===== src/rtl/dmem_port_arbiter.sv =====
// dmem_port_arbiter: serializes the two memory-stage slots onto one
// single-ported, variable-latency data memory, stalling until both finish.
module dmem_port_arbiter #(
  parameter int DATA_W  = 32,
  parameter int TIMEOUT = 255
) (
  input  logic              clk,
  input  logic              reset,
  input  logic              s1_memread,
  input  logic              s1_memwrite,
  input  logic [DATA_W-1:0] s1_addr,
  input  logic [DATA_W-1:0] s1_wdata,
  input  logic              s2_memread,
  input  logic              s2_memwrite,
  input  logic [DATA_W-1:0] s2_addr,
  input  logic [DATA_W-1:0] s2_wdata,
  output logic              mem_req,
  output logic              mem_we,
  output logic [DATA_W-1:0] mem_addr,
  output logic [DATA_W-1:0] mem_wdata,
  input  logic [DATA_W-1:0] mem_rdata,
  input  logic              mem_ready,
  output logic [DATA_W-1:0] s1_rdata,
  output logic [DATA_W-1:0] s2_rdata,
  output logic              mem_stall,
  output logic              bus_err
);

  localparam int CW = (TIMEOUT < 1) ? 1 : $clog2(TIMEOUT + 1);
  localparam int LAST_I = (TIMEOUT > 0) ? TIMEOUT - 1 : 0;
  localparam logic [CW-1:0] CNT_LAST = CW'(LAST_I);
  localparam bit TO_EN = (TIMEOUT != 0);

  typedef enum logic [1:0] {
    IDLE,
    SERVE1,
    SERVE2,
    RELEASE
  } state_t;

  state_t            state;
  logic [CW-1:0]     cnt;
  logic              c2_v;
  logic              c2_we;
  logic [DATA_W-1:0] c2_addr;
  logic [DATA_W-1:0] c2_wdata;

  logic req1;
  logic req2;
  logic serving;
  logic expired;
  logic done;

  assign req1    = s1_memread | s1_memwrite;
  assign req2    = s2_memread | s2_memwrite;
  assign serving = (state == SERVE1) | (state == SERVE2);

  // The last permitted wait cycle ends the access as abandoned.
  assign expired = TO_EN & ~mem_ready & (cnt == CNT_LAST);
  assign done    = mem_ready | expired;

  // Stall is forced low while reset is held so the pipeline is released.
  always_comb begin
    mem_stall = reset & (serving | ((state == IDLE) & (req1 | req2)));
  end

  // Sequencer: captures both slots, issues slot 1 then slot 2, then releases.
  always_ff @(posedge clk or negedge reset) begin
    if (!reset) begin
      state     <= IDLE;
      cnt       <= '0;
      c2_v      <= 1'b0;
      c2_we     <= 1'b0;
      c2_addr   <= '0;
      c2_wdata  <= '0;
      mem_req   <= 1'b0;
      mem_we    <= 1'b0;
      mem_addr  <= '0;
      mem_wdata <= '0;
      s1_rdata  <= '0;
      s2_rdata  <= '0;
      bus_err   <= 1'b0;
    end else begin
      unique case (state)
        IDLE: begin
          if (req1 | req2) begin
            c2_v     <= req2;
            c2_we    <= s2_memwrite;
            c2_addr  <= s2_addr;
            c2_wdata <= s2_wdata;
            cnt      <= '0;
            mem_req  <= 1'b1;
            if (req1) begin
              mem_we    <= s1_memwrite;
              mem_addr  <= s1_addr;
              mem_wdata <= s1_wdata;
              state     <= SERVE1;
            end else begin
              mem_we    <= s2_memwrite;
              mem_addr  <= s2_addr;
              mem_wdata <= s2_wdata;
              state     <= SERVE2;
            end
          end
        end
        SERVE1, SERVE2: begin
          if (done) begin
            cnt <= '0;
            if (expired) begin
              bus_err <= 1'b1;
            end
            if (!mem_we) begin
              if (state == SERVE1) begin
                s1_rdata <= expired ? '0 : mem_rdata;
              end else begin
                s2_rdata <= expired ? '0 : mem_rdata;
              end
            end
            if ((state == SERVE1) && c2_v) begin
              mem_we    <= c2_we;
              mem_addr  <= c2_addr;
              mem_wdata <= c2_wdata;
              state     <= SERVE2;
            end else begin
              mem_req <= 1'b0;
              state   <= RELEASE;
            end
          end else begin
            cnt <= cnt + CW'(1);
          end
        end
        RELEASE: begin
          state <= IDLE;
        end
        default: begin
          state <= IDLE;
        end
      endcase
    end
  end

endmodule


===== config.mk =====
export PLATFORM = ihp-sg13g2
export DESIGN_NAME = dmem_port_arbiter
export DESIGN_NICKNAME = d
export VERILOG_FILES = /design/src/rtl/dmem_port_arbiter.sv
export SDC_FILE = /design/constraint.sdc
export NUM_CORES = 1
export LEC_CHECK = 0
export BUFFER_PORTS_ARGS = -buffer_cell sg13g2_buf_2
export CORE_ASPECT_RATIO = 0.9
export CORE_UTILIZATION = 48
export DETAILED_ROUTE_END_ITERATION = 8
export PLACE_DENSITY = 0.76
export SLEW_MARGIN = 20
export SYNTH_ARGS = -nofsm -noshare
export SYNTH_HDL_FRONTEND = slang
export SYNTH_SLANG_ARGS = --single-unit
export TNS_END_PERCENT = 1

===== constraint.sdc =====
create_clock -name clk -period 1.5 [get_ports clk]
set_clock_uncertainty 0.1 [all_clocks]
set_input_delay 0.15 -clock clk [delete_from_list [all_inputs] [get_ports clk]]
set_output_delay 0.15 -clock clk [all_outputs]
set_load 0.05 [all_outputs]

* Yosys cells after proc, flatten, opt, wreduce, memory -nomap -nowiden *
Index checks and enable logic that the tools add are counted.

cells by class
  add/sub/neg operators = 1
  equal/unequal tests = 8
  multiplexer cells = 28
  bitwise logic cells = 12
  reduce and logical (&&, ||, !) cells = 12

operator list
  cell                                                   count
  two-way mux 32 bit                                     9
  one-hot mux 32 bit (2 select lines)                    2
  two-way mux 8 bit                                      2
  one-hot mux 8 bit (2 select lines)                     1
  AND reduction 4 bit                                    4
  adder 8 x 1 -> 8 bit, second input constant            1
  == test 8 bit, second input constant                   1
  two-way mux 1 bit                                      8
  two-way mux 2 bit                                      3
  inequality test 2 bit, second input constant           3
  OR 1 bit                                               6
  one-hot mux 2 bit (3 select lines)                     1
  AND reduction 2 bit                                    3
  == test 2 bit, second input constant                   2
  one-hot mux 1 bit (2 select lines)                     2
  AND 1 bit                                              3
  inverter 1 bit                                         3
  AND reduction 3 bit                                    1
  == test 2 x 1 -> 1 bit, second input constant          1
  logical NOT 2 bit                                      1
  inequality test 2 x 1 -> 1 bit, second input constant  1
  nonzero test 2 bit                                     1
  OR reduction 2 bit                                     1
  logical AND 1 bit                                      1

word-level totals
  register bits = 207
  input port bits = 167
  output and inout port bits = 132
  logic and storage cells = 74

* Depth between registers and ports, before layout *
Gate-level depths: netlist of the first run.

  word-level depth = 5
  mapped depth = 8
  depth with buffers taken out = 5

* Worst setup path after synthesis of the first run *
Ideal clock, no wire load.

  path type = register to register
  start point = register cnt[1]
  end point = register mem_we
  setup time = 0.124 ns
  arrival = 1.214 ns
  slack = 0.063 ns
  cell stages (with the launch flop) = 9
  period minus slack after synthesis = 1.437 ns
  cells stage by stage = dfrbpq_1 buf_8 nand3_1 nor4_2 o21ai_1 a21oi_2 buf_8 buf_8 mux2_1

on the way
  word-level cells in the longest chain between the ends = 5

ends and longest elaborated chain
  what                                    RTL line  source
  from (decl)                             42        logic [CW-1:0] cnt;
  from (signal assigned)                  129       cnt <= cnt + CW'(1);
  == test 8 bit                           59        assign expired = TO_EN & ~mem_ready & (cnt == CNT_LAST);
  AND 1 bit                               59
  OR 1 bit                                60        assign done = mem_ready | expired;
  inequality test 2 bit (no source line)  -
  AND reduction 4 bit (no source line)    -
  to (signal assigned)                    94        mem_we <= s1_memwrite;
  to (signal assigned)                    99        mem_we <= s2_memwrite;
  to (signal assigned)                    120       mem_we <= c2_we;
  to (decl)                               18        output logic mem_we,

No other way between the ends.
A chain may end at the register's enable or synchronous reset.

* Worst setup path in the final report of the first run *
  start point = register cnt[3]
  end point = register mem_addr[0]

on the way
  word-level cells in the longest chain between the ends = 5

ends and longest elaborated chain
  what                                    RTL line  source
  == test 8 bit                           59
  AND 1 bit                               59
  OR 1 bit                                60
  inequality test 2 bit (no source line)  -
  AND reduction 4 bit (no source line)    -
  to (signal assigned)                    95        mem_addr <= s1_addr;
  to (signal assigned)                    100       mem_addr <= s2_addr;
  to (signal assigned)                    121       mem_addr <= c2_addr;
  to (decl)                               19        output logic [DATA_W-1:0] mem_addr,

No other way between the ends.

==> impl_metrics.toml, run 1 <==
[pwr]
internal_power_w = 0.0196
pwr-share-comb_pct = 40.2
ir_worst_vdd_mv = 21.1
p_seq_share_pct = 43.7
power.share.clock_pct = 16.1
finalPower_w = 0.0279
swShare_pct = 29.7
leakagePower_nw = 967
power.density_mw_per_mm2 = 1160
p_sw_w = 0.00829

[place]
port-buffer-count = 298
gp_congestion = 0.544
place_inst = 1141
place_area_mm2 = 0.0210
hpwl_um = 30000

[clock_network]
htreeDepth = 2
ctsRootBufferMaster = "buf_8"
cts_tree = "done"
path_clk_slew_ns = 0.03
cts_made_buffers = 31
clock_latency_ns = 0.30
cts_sinks = 207
clock_path_buffers = 3

[finish]
fin_area_mm2 = 0.0240
n_fill_cell = 1488
stdcell_count = 1275
final_nets = 1441
area_delta_synth_final_pct = 37.6
drive_gt1_share_pct = 31.0
num_antenna_cells = 0

[sta]
max-slew-margin-rel_pct = 90.6
tightest_slew_ns = 0.236
hold_ws_ns = 0.0216
slew_violations = 0
period_minus_slack_ns = 1.46
hold_viol = 0
drv_fanout = 0
timing.fmax_ghz = 0.684
rsz0062_at_grt = "yes"
fin_crit_sh_pct = 97.5
finalSetupViolCount = 0

[global_route]
grt_max_degree = 9
grt_pass1_vias = 8053
grt_remaining_overflow = 0
grt.total_usage_pct = 10.1
antenna_found_initial = 0
grt_pass1_wl_um = 59500

[routing]
drt-total-wl_um = 40000
drt_iter0_markers = 373
wirelength_metal2_um = 22100
ant_nets = 0
via_count = 7514
wl_metal4_um = 1500
routed_via_density = 5.89
route.detailed.drc = 0
metal3_length_um = 16400
dr.pass1.iters = 4
wl_per_cell_um = 31.4

[worst_hold_path]
hold_end = "c2_v"
hold_start = "s2_memread"
hp-class = "primary input to flip-flop"
hold_depth = 3

[synthesis]
synth.most_common_cell = "mux2_1"
synth_top_area_share_pct = 58.2
synth-seq-cells = 207
synth_cell_types = 26
synth_area_mm2 = 0.0174
syn_area_per_cell_um2 = 22.9
syn_inst = 762
yosysSeqAreaShare_pct = 58.2
syn_nets = 929
yosysWarnings = 1
synth_common_cells = "259 x mux2_1, 207 x dfrbpq_1, 105 x nand2_1"
synth_largest_area_cell = "dfrbpq_1"
ys.flop_type = "dfrbpq_1"
ys_top_cells_by_area = "dfrbpq_1 58%, mux2_1 27%, nand2_1 4.4%"

[worst_setup_path]
cp_common_cell = "buf_4"
reg2reg_slack_ns = 0.04
r2r-start = "cnt[3]"
reg2reg_depth = 7
criticalPathCategory = "flip-flop to flip-flop"
max_stage_delay_ns = 0.20
cp_top_family = "simple AND/OR/NAND/NOR gates"
cp.buffers_inverters = 2
worstPathRequired_ns = 1.58
start_kind = "flip-flop"
cp_slowest_cell = "nor4_2"
crit_chain = "nand3_1, nor4_2, o21ai_1, a21oi_2, buf_4, buf_4, mux2_1"
critPathArrivalTime_ns = 1.54
r2r-end = "mem_addr[0]"
cp-end-kind = "flip-flop"
critPathMaxFanout = 8

[floorplanning]
die_h_um = 216
core_area_mm2 = 0.0356
rows = 47
die_area_mm2 = 0.0509
n_tap_cell = 0
io_pins = 299
die_w_um = 236
start_util_pct = 49.0

[outcome]
outcome = "finished clean"

[job]
maxCapViolCount = 0
worst register-to-register path, stage by stage (launching register included):
cell and delay (ns):
dfrbpq_1 0.18, nand3_1 0.13, nor4_2 0.20, o21ai_1 0.11, a21oi_2 0.15, buf_4 0.17
buf_4 0.14, mux2_1 0.17
final cells by class:
| type | instances | area, um2 | area share [%] |
|---|---|---|---|
| sequential | 207 | 10100 | 42.3 |
| clock inverter | 1 | 5.44 | 0.0227 |
| timing repair buffer | 533 | 5700 | 23.7 |
| multi-input combinational | 497 | 6730 | 28.1 |
| inverter | 4 | 21.8 | 0.0908 |
| clock buffer | 33 | 1390 | 5.79 |
worst max path at each step:
| stage | start | endpoint | slack [ns] | cells past startpoint |
|---|---|---|---|---|
| after global routing | cnt[1] | s2_rdata[14] | -0.07 | 8 |
| after global placement | mem_ready | mem_addr[4] | 0.03 | 8 |
| final | cnt[3] | mem_addr[0] | 0.04 | 7 |
| after detailed placement | cnt[3] | mem_addr[4] | -0.02 | 7 |
| after floorplan | cnt[1] | mem_we | 0.06 | 8 |
| after CTS | state[0] | mem_stall | 0.004 | 5 |
flip-flops by register name (all words and copies together) (netlist names):
name	cells
bus_err	1
c2_addr	32
c2_v	1
c2_wdata	32
c2_we	1
cnt	8
mem_addr	32
mem_req	1
mem_wdata	32
mem_we	1
s1_rdata	32
s2_rdata	32
state	2
timing repair:
| item | in CTS | in global routing |
|---|---|---|
| pin swaps | 1 | 1 |
| gates resized for setup | 0 | 2 |
| endpoints found under the setup margin | 20 | 98 |
| hold buffers | 97 | 0 |
| setup buffers | 1 | 2 |
| hold endpoints to repair | 129 | 0 |
cell families (layout without fill, tap and decap cells):
group                     count (synthesis)  count (layout)  synth area share (%)
AOI/OAI and AO/OA                        96              96                  5.22
DFF                                     207             207                  58.2
xor gates and xnor gates                  1               1                0.0833
and+or+nand+nor                         141             141                  6.32
muxes                                   259             259                  27.0
buffers and inverters                    58             571                  3.25
power groups by stage:
stage	Clock [W]	Sequential (W)	Combinational, W
global route	0.00473	0.0124	0.0119
finish	0.00449	0.0122	0.0112
CTS	0.00452	0.0122	0.0112
detailed placement	0	0.0122	0.0110
floorplan	0	0.0146	0.00570
global placement	0	0.0122	0.0108
placed cells by master, fill, tap and decap left out:
cell type / netlist / routed
a21o_1: 8 / 8
a21oi_1: 11 / 10
a21oi_2: 1 / 2
a221oi_1: 1 / 1
and2_1: 6 / 6
and3_1: 1 / 1
buf_1: 29 / 77
buf_16: 0 / 28
buf_2: 17 / 323
buf_4: 1 / 25
buf_8: 7 / 16
dfrbpq_1: 207 / 207
dlygate4sd3_1: 0 / 97
inv_1: 4 / 5
mux2_1: 259 / 259
nand2_1: 105 / 105
nand2b_1: 1 / 1
nand3_1: 3 / 3
nand3b_1: 2 / 2
nor2_1: 10 / 10
nor2b_1: 2 / 2
nor3_1: 4 / 4
nor4_1: 1 / 1
nor4_2: 1 / 1
o21ai_1: 75 / 75
or2_1: 4 / 4
or4_1: 1 / 1
xnor2_1: 1 / 1
per-layer routing:
metal / global-route usage (%) / share of wire [%] / vias up
Metal1: - / - / 3874
Metal2: 26.3 / 55 / 3471
Metal3: 14.9 / 41 / 169
Metal4: 0.407 / 3.7 / 0
Metal5: 0 / 0 / -
metrics by stage:
stage | setup slack [ns] | setup TNS, ns | util [%]
final | 0.0379 | 0 | 67.4
after global routing | -0.0729 | -2.89 | 67.4
after CTS | 0.00418 | 0 | 67.4
after detailed placement | -0.0171 | -0.159 | 59.0
after global placement | 0.0285 | 0 | 59.0
after floorplan | 0.0626 | 0 | -
Note: power is estimated with default switching activity, not from simulation.
==> inputs of run 2 (changes only) <==
- ABC_AREA: unset -> 1
- CORE_UTILIZATION: 48 -> 49
- PLACE_DENSITY: 0.76 -> 0.75
==> impl_metrics.toml, run 2 <==
[global_route]
grt_max_degree = 9
grt_remaining_overflow = 0
antenna_found_initial = 0
grt_pass1_wl_um = 76100
grt_pass1_vias = 10988
grt.total_usage_pct = 11.7

[clock_network]
cts_sinks = 207
path_clk_slew_ns = 0.03
clock_path_buffers = 3
clock_latency_ns = 0.30
htreeDepth = 2
cts_tree = "done"
cts_made_buffers = 31
ctsRootBufferMaster = "buf_8"

[worst_setup_path]
r2r-start = "cnt[2]"
reg2reg_slack_ns = 0.10
cp-end-kind = "output pin"
start_kind = "primary input"
r2r-end = "mem_wdata[26]"
critPathMaxFanout = 6
critPathArrivalTime_ns = 1.20
criticalPathCategory = "primary input to output pin"
reg2reg_depth = 9
worstPathRequired_ns = 1.25

[synthesis]
syn_area_per_cell_um2 = 14.6
synth.most_common_cell = "nand2_1"
synth_top_area_share_pct = 52.1
yosysSeqAreaShare_pct = 52.1
ys.flop_type = "dfrbpq_1"
synth-seq-cells = 207
yosysWarnings = 1
synth_cell_types = 23
syn_inst = 1330
syn_nets = 1497
ys_top_cells_by_area = "dfrbpq_1 52%, nand2_1 20%, nand3_1 6.4%"
synth_area_mm2 = 0.0195
synth_largest_area_cell = "dfrbpq_1"
synth_common_cells = "525 x nand2_1, 207 x dfrbpq_1, 138 x nand3_1"

[outcome]
outcome = "finished clean"

[job]
maxCapViolCount = 0

[worst_hold_path]
hp-class = "primary input to flip-flop"
hold_end = "s1_rdata[28]"
hold_depth = 4
hold_start = "mem_rdata[28]"

[routing]
metal3_length_um = 21900
via_count = 10763
routed_via_density = 5.70
route.detailed.drc = 0
dr.pass1.iters = 4
wirelength_metal2_um = 26200
drt-total-wl_um = 49700
drt_iter0_markers = 643
ant_nets = 0
wl_per_cell_um = 26.3
wl_metal4_um = 1520

[sta]
tightest_slew_ns = 0.266
slew_violations = 0
hold_viol = 0
finalSetupViolCount = 0
drv_fanout = 0
fin_crit_sh_pct = 96.7
rsz0062_at_grt = "yes"
timing.fmax_ghz = 0.690
max-slew-margin-rel_pct = 89.4
period_minus_slack_ns = 1.45

[pwr]
power.density_mw_per_mm2 = 1120
ir_worst_vdd_mv = 27.3
leakagePower_nw = 1010

[floorplanning]
rows = 49
io_pins = 299
die_h_um = 224
die_w_um = 245
die_area_mm2 = 0.0549
n_tap_cell = 0
core_area_mm2 = 0.0389
start_util_pct = 50.1

[finish]
drive_gt1_share_pct = 22.9
layout_commonest_cell = "nand2_1"
num_antenna_cells = 0
final_cell_mix = "524 x nand2_1, 341 x buf_2, 207 x dfrbpq_1, 169 x buf_1, 138 x nand3_1"
utilization_pct = 66.9
stdcell_count = 1889
final_nets = 2055
area_delta_synth_final_pct = 33.6

[place]
hpwl_um = 39100
place_inst = 1760
gp_congestion = 0.579
port-buffer-count = 298
run 2: cell types whose count changed in the layout (fill, tap and decap cells not counted), sizes merged, moves of 7 or more:
cell         before  now
mux2            259    0
and2              6   32
a21oi            12    2
nand2b            1   65
nand2           105  542
inv               5   85
a21o              8    1
nand4             0   65
buf             469  574
dlygate4sd3      97   84
nand3             3  138
run 2: cell type report:
class / count / area (um2)
Fill cell: 1883 / 12900
Clock inverter: 1 / 5.44
Timing Repair Buffer: 625 / 6240
Sequential cell: 207 / 10100
Inverter: 84 / 470
Clock buffer: 33 / 1390
Multi-Input combinational cell: 939 / 7750
run 2: kinds of logic after synthesis:
group / Yosys count / share of synthesized area, %
AOI/OAI and AO/OA: 80 / 3.75
DFF: 207 / 52.1
xor gates and xnor gates: 4 / 0.298
and+or+nand+nor: 855 / 35.7
buffers and inverters: 184 / 8.10
run 2: metrics by stage:
| step | cell area [um2] | power [W] | setup WS [ns] | setup TNS (ns) | hold slack, ns |
|---|---|---|---|---|---|
| final | 26000 | 0.0291 | 0.0501 | 0 | 0.0199 |
| after CTS | 25800 | 0.0289 | 0.00640 | 0 | 0.000116 |
| after detailed placement | 23000 | 0.0242 | 0.0158 | 0 | 0.178 |
| after global placement | 23000 | 0.0239 | 0.0607 | 0 | 0.174 |
| after global routing | 26000 | 0.0306 | -0.0234 | -0.181 | 0.00379 |
| after floorplan | 19500 | 0.0203 | 0.267 | 0 | 0.147 |
run 2: repair_timing:
| action | CTS | global route |
|---|---|---|
| setup buffers | 0 | 11 |
| endpoints found under the setup margin | 1 | 78 |
| gates resized for setup | 3 | 23 |
| hold buffers | 84 | 0 |
| hold endpoints to repair | 88 | 0 |
| gates cloned | 0 | 0 |
| pin swaps | 0 | 4 |
run 2: worst max path at each step:
stage           startpoint             to  slack [ns]  cells past startpoint
4_1_cts        s2_memwrite      mem_stall       0.006                      9
5_1_grt           state[1]  mem_wdata[23]       -0.02                      9
3_3_place_gp    s1_memread  mem_wdata[20]        0.06                     11
6_report       s2_memwrite      mem_stall        0.05                      9
3_5_place_dp      state[0]   mem_addr[21]        0.02                     10
2_1_floorplan       cnt[4]   mem_addr[20]        0.27                     12
run 2: power breakdown:
| group | internal (W) | total, W | switching [W] |
|---|---|---|---|
| sequential | 0.0112 | 0.0121 | 0.000932 |
| clock | 0.00294 | 0.00455 | 0.00161 |
| combinational | 0.00433 | 0.0125 | 0.00814 |
run 2: worst max-delay path, cell delays in order:
cell,delay (ns)
dlygate4sd3_1,0.39
buf_2,0.10
inv_1,0.05
nand3b_1,0.13
nand2_1,0.07
nand2_2,0.11
inv_4,0.06
nor2b_2,0.05
buf_8,0.09
run 2: metal layers:
| layer | share of wire [%] | global-route usage (%) | up-vias |
|---|---|---|---|
| Metal5 | 0.018 | 0 | - |
| Metal4 | 3.1 | 0.292 | 2 |
| Metal3 | 44 | 18.4 | 269 |
| Metal2 | 53 | 29.1 | 4963 |
| Metal1 | - | - | 5529 |
==> inputs of run 3 (changes only) <==
- clock period: 1.5 -> 1.25 ns (I/O delays scaled with it)
==> impl_metrics.toml, run 3 (synthesis gave the netlist of run 2 again) <==
[routing]
dr.pass1.iters = 5
drt_iter0_markers = 720
routed_via_density = 5.65
drt-total-wl_um = 51200
wl_per_cell_um = 26.5
route.detailed.drc = 0
via_count = 10917
ant_nets = 0

[worst_setup_path]
crit_chain = "xnor2_1, buf_2, nand2_2, buf_8, buf_1, buf_8, buf_1, nand4_1, nand2_1"
worstPathRequired_ns = 1.32
r2r-end = "mem_wdata[12]"
crit_path_start = "state[0]"
reg2reg_slack_ns = -0.09
cp-end-kind = "flip-flop"
max_stage_delay_ns = 0.18
start_kind = "flip-flop"
criticalPathCategory = "flip-flop to flip-flop"
endpoint = "mem_wdata[12]"
reg2reg_depth = 9
r2r-start = "state[0]"
critPathMaxFanout = 7
critPathArrivalTime_ns = 1.41
cp_slowest_cell = "dfrbpq_1"

[global_route]
antenna_found_initial = 0
grt_pass1_wl_um = 77200
grt_remaining_overflow = 0
grt_pass1_vias = 11002
grt.total_usage_pct = 11.8
grt_max_degree = 9

[outcome]
outcome = "complete, but fails checks"
failed_checks = "negative setup slack"

[sta]
hold_viol = 0
rsz0062_at_grt = "yes"
fin_crit_sh_pct = 107
tightest_slew_ns = 0.243
max-slew-margin-rel_pct = 90.3
period_minus_slack_ns = 1.34
slew_violations = 0
setup_ws_ns = -0.0881
drv_fanout = 0
timing.fmax_ghz = 0.747
finalSetupViolCount = 122

[clock_network]
cts_tree = "done"
htreeDepth = 2
ctsRootBufferMaster = "buf_8"
clock_latency_ns = 0.30
cts_sinks = 207
cts_made_buffers = 31
clock_path_buffers = 3
path_clk_slew_ns = 0.03

[pwr]
leakagePower_nw = 960
p_seq_share_pct = 39.5
p_sw_w = 0.0131
pwr-share-comb_pct = 45.8
finalPower_w = 0.0368
power.share.clock_pct = 14.7
internal_power_w = 0.0237
power.density_mw_per_mm2 = 1350
swShare_pct = 35.6
ir_worst_vdd_mv = 24.8

[floorplanning]
die_area_mm2 = 0.0549
io_pins = 299
start_util_pct = 50.1
die_h_um = 224
core_area_mm2 = 0.0389
die_w_um = 245
n_tap_cell = 0
rows = 49

[place]
gp_congestion = 0.578
place_inst = 1792
hpwl_um = 39500
port-buffer-count = 298

[finish]
stdcell_count = 1933
final_cell_mix = "512 x nand2_1, 360 x buf_2, 204 x dfrbpq_1, 138 x nand3_1, 130 x buf_1"
n_fill_cell = 1792
drive_gt1_share_pct = 26.9
area_delta_synth_final_pct = 40.3
num_antenna_cells = 0
final_nets = 2099
layout_commonest_cell = "nand2_1"

[job]
maxCapViolCount = 0

[worst_hold_path]
hp-class = "primary input to flip-flop"
## run 3: changes by cell type in the layout (fill, tap and decap cells not counted), sizes merged
cell / before / now
dlygate4sd3: 84 / 96
buf: 574 / 606
## run 3: power by group through the flow
stage / clock network [W] / logic (W) / registers [W]
5_1_grt: 0.00570 / 0.0182 / 0.0147
3_3_place_gp: 0 / 0.0156 / 0.0145
2_1_floorplan: 0 / 0.00716 / 0.0172
4_1_cts: 0.00545 / 0.0164 / 0.0145
3_5_place_dp: 0 / 0.0160 / 0.0145
6_report: 0.00542 / 0.0169 / 0.0145
## run 3: worst max-delay path: cells and delay by family, from the launching register on
family                 cells  cell delay, ns
flip-flops                 1            0.18
buffers and inverters      5            0.48
XOR/XNOR                   1            0.13
AND/OR/NAND/NOR            3            0.32
## run 3: worst min-delay path by stage
stage / to / depth (start not counted) / from / slack (ns)
final: s2_rdata[5] / 4 / mem_rdata[5] / 0.02
after global routing: s2_rdata[5] / 4 / mem_rdata[5] / 0.005
after CTS: s1_rdata[5] / 4 / mem_rdata[5] / 0.002
after detailed placement: s1_rdata[14] / 2 / s1_rdata[14] / 0.18
after global placement: s2_rdata[19] / 2 / s2_rdata[19] / 0.18
after floorplan: bus_err / 0 / reset / 0.12
## run 3: through the flow
| stage | setup TNS, ns | utilization, % | hold slack (ns) | setup slack (ns) | cell area [um2] |
|---|---|---|---|---|---|
| 6_report | -4.72 | 70.3 | 0.0201 | -0.0881 | 27300 |
| 5_1_grt | -15.16 | 70.3 | 0.00452 | -0.179 | 27300 |
| 4_1_cts | -3.20 | 69.4 | 0.00204 | -0.0829 | 27000 |
| 3_5_place_dp | -8.44 | 61.5 | 0.178 | -0.190 | 23900 |
| 3_3_place_gp | -5.29 | 61.5 | 0.175 | -0.106 | 23900 |
| 2_1_floorplan | 0 | - | 0.122 | 0.0174 | 19500 |
## run 3: cell type report
cell class | instances | area (um2) | area share [%]
clock buffers | 33 | 1390 | 5.09
clock inverters | 1 | 5.44 | 0.0199
inverters | 84 | 477 | 1.75
multi-input cells | 939 | 7800 | 28.6
flip-flops and latches | 207 | 10100 | 37.2
repair buffers | 669 | 7480 | 27.4
## run 3: per-layer routing
metal / vias to the layer above / global-route usage, % / wire, um
Metal2: 5011 / 30.3 / 27100
Metal4: 4 / 0.277 / 1890
Metal3: 290 / 18.1 / 22100
Metal1: 5612 / - / -
Metal5: - / 0 / 11
## run 3: what timing repair did
item / CTS / global route
setup buffers: 2 / 9
endpoints found under the hold margin: 124 / 0
pin swaps: 5 / 18
hold buffers: 96 / 0
endpoints found under the setup margin: 129 / 196
resized for setup: 19 / 45
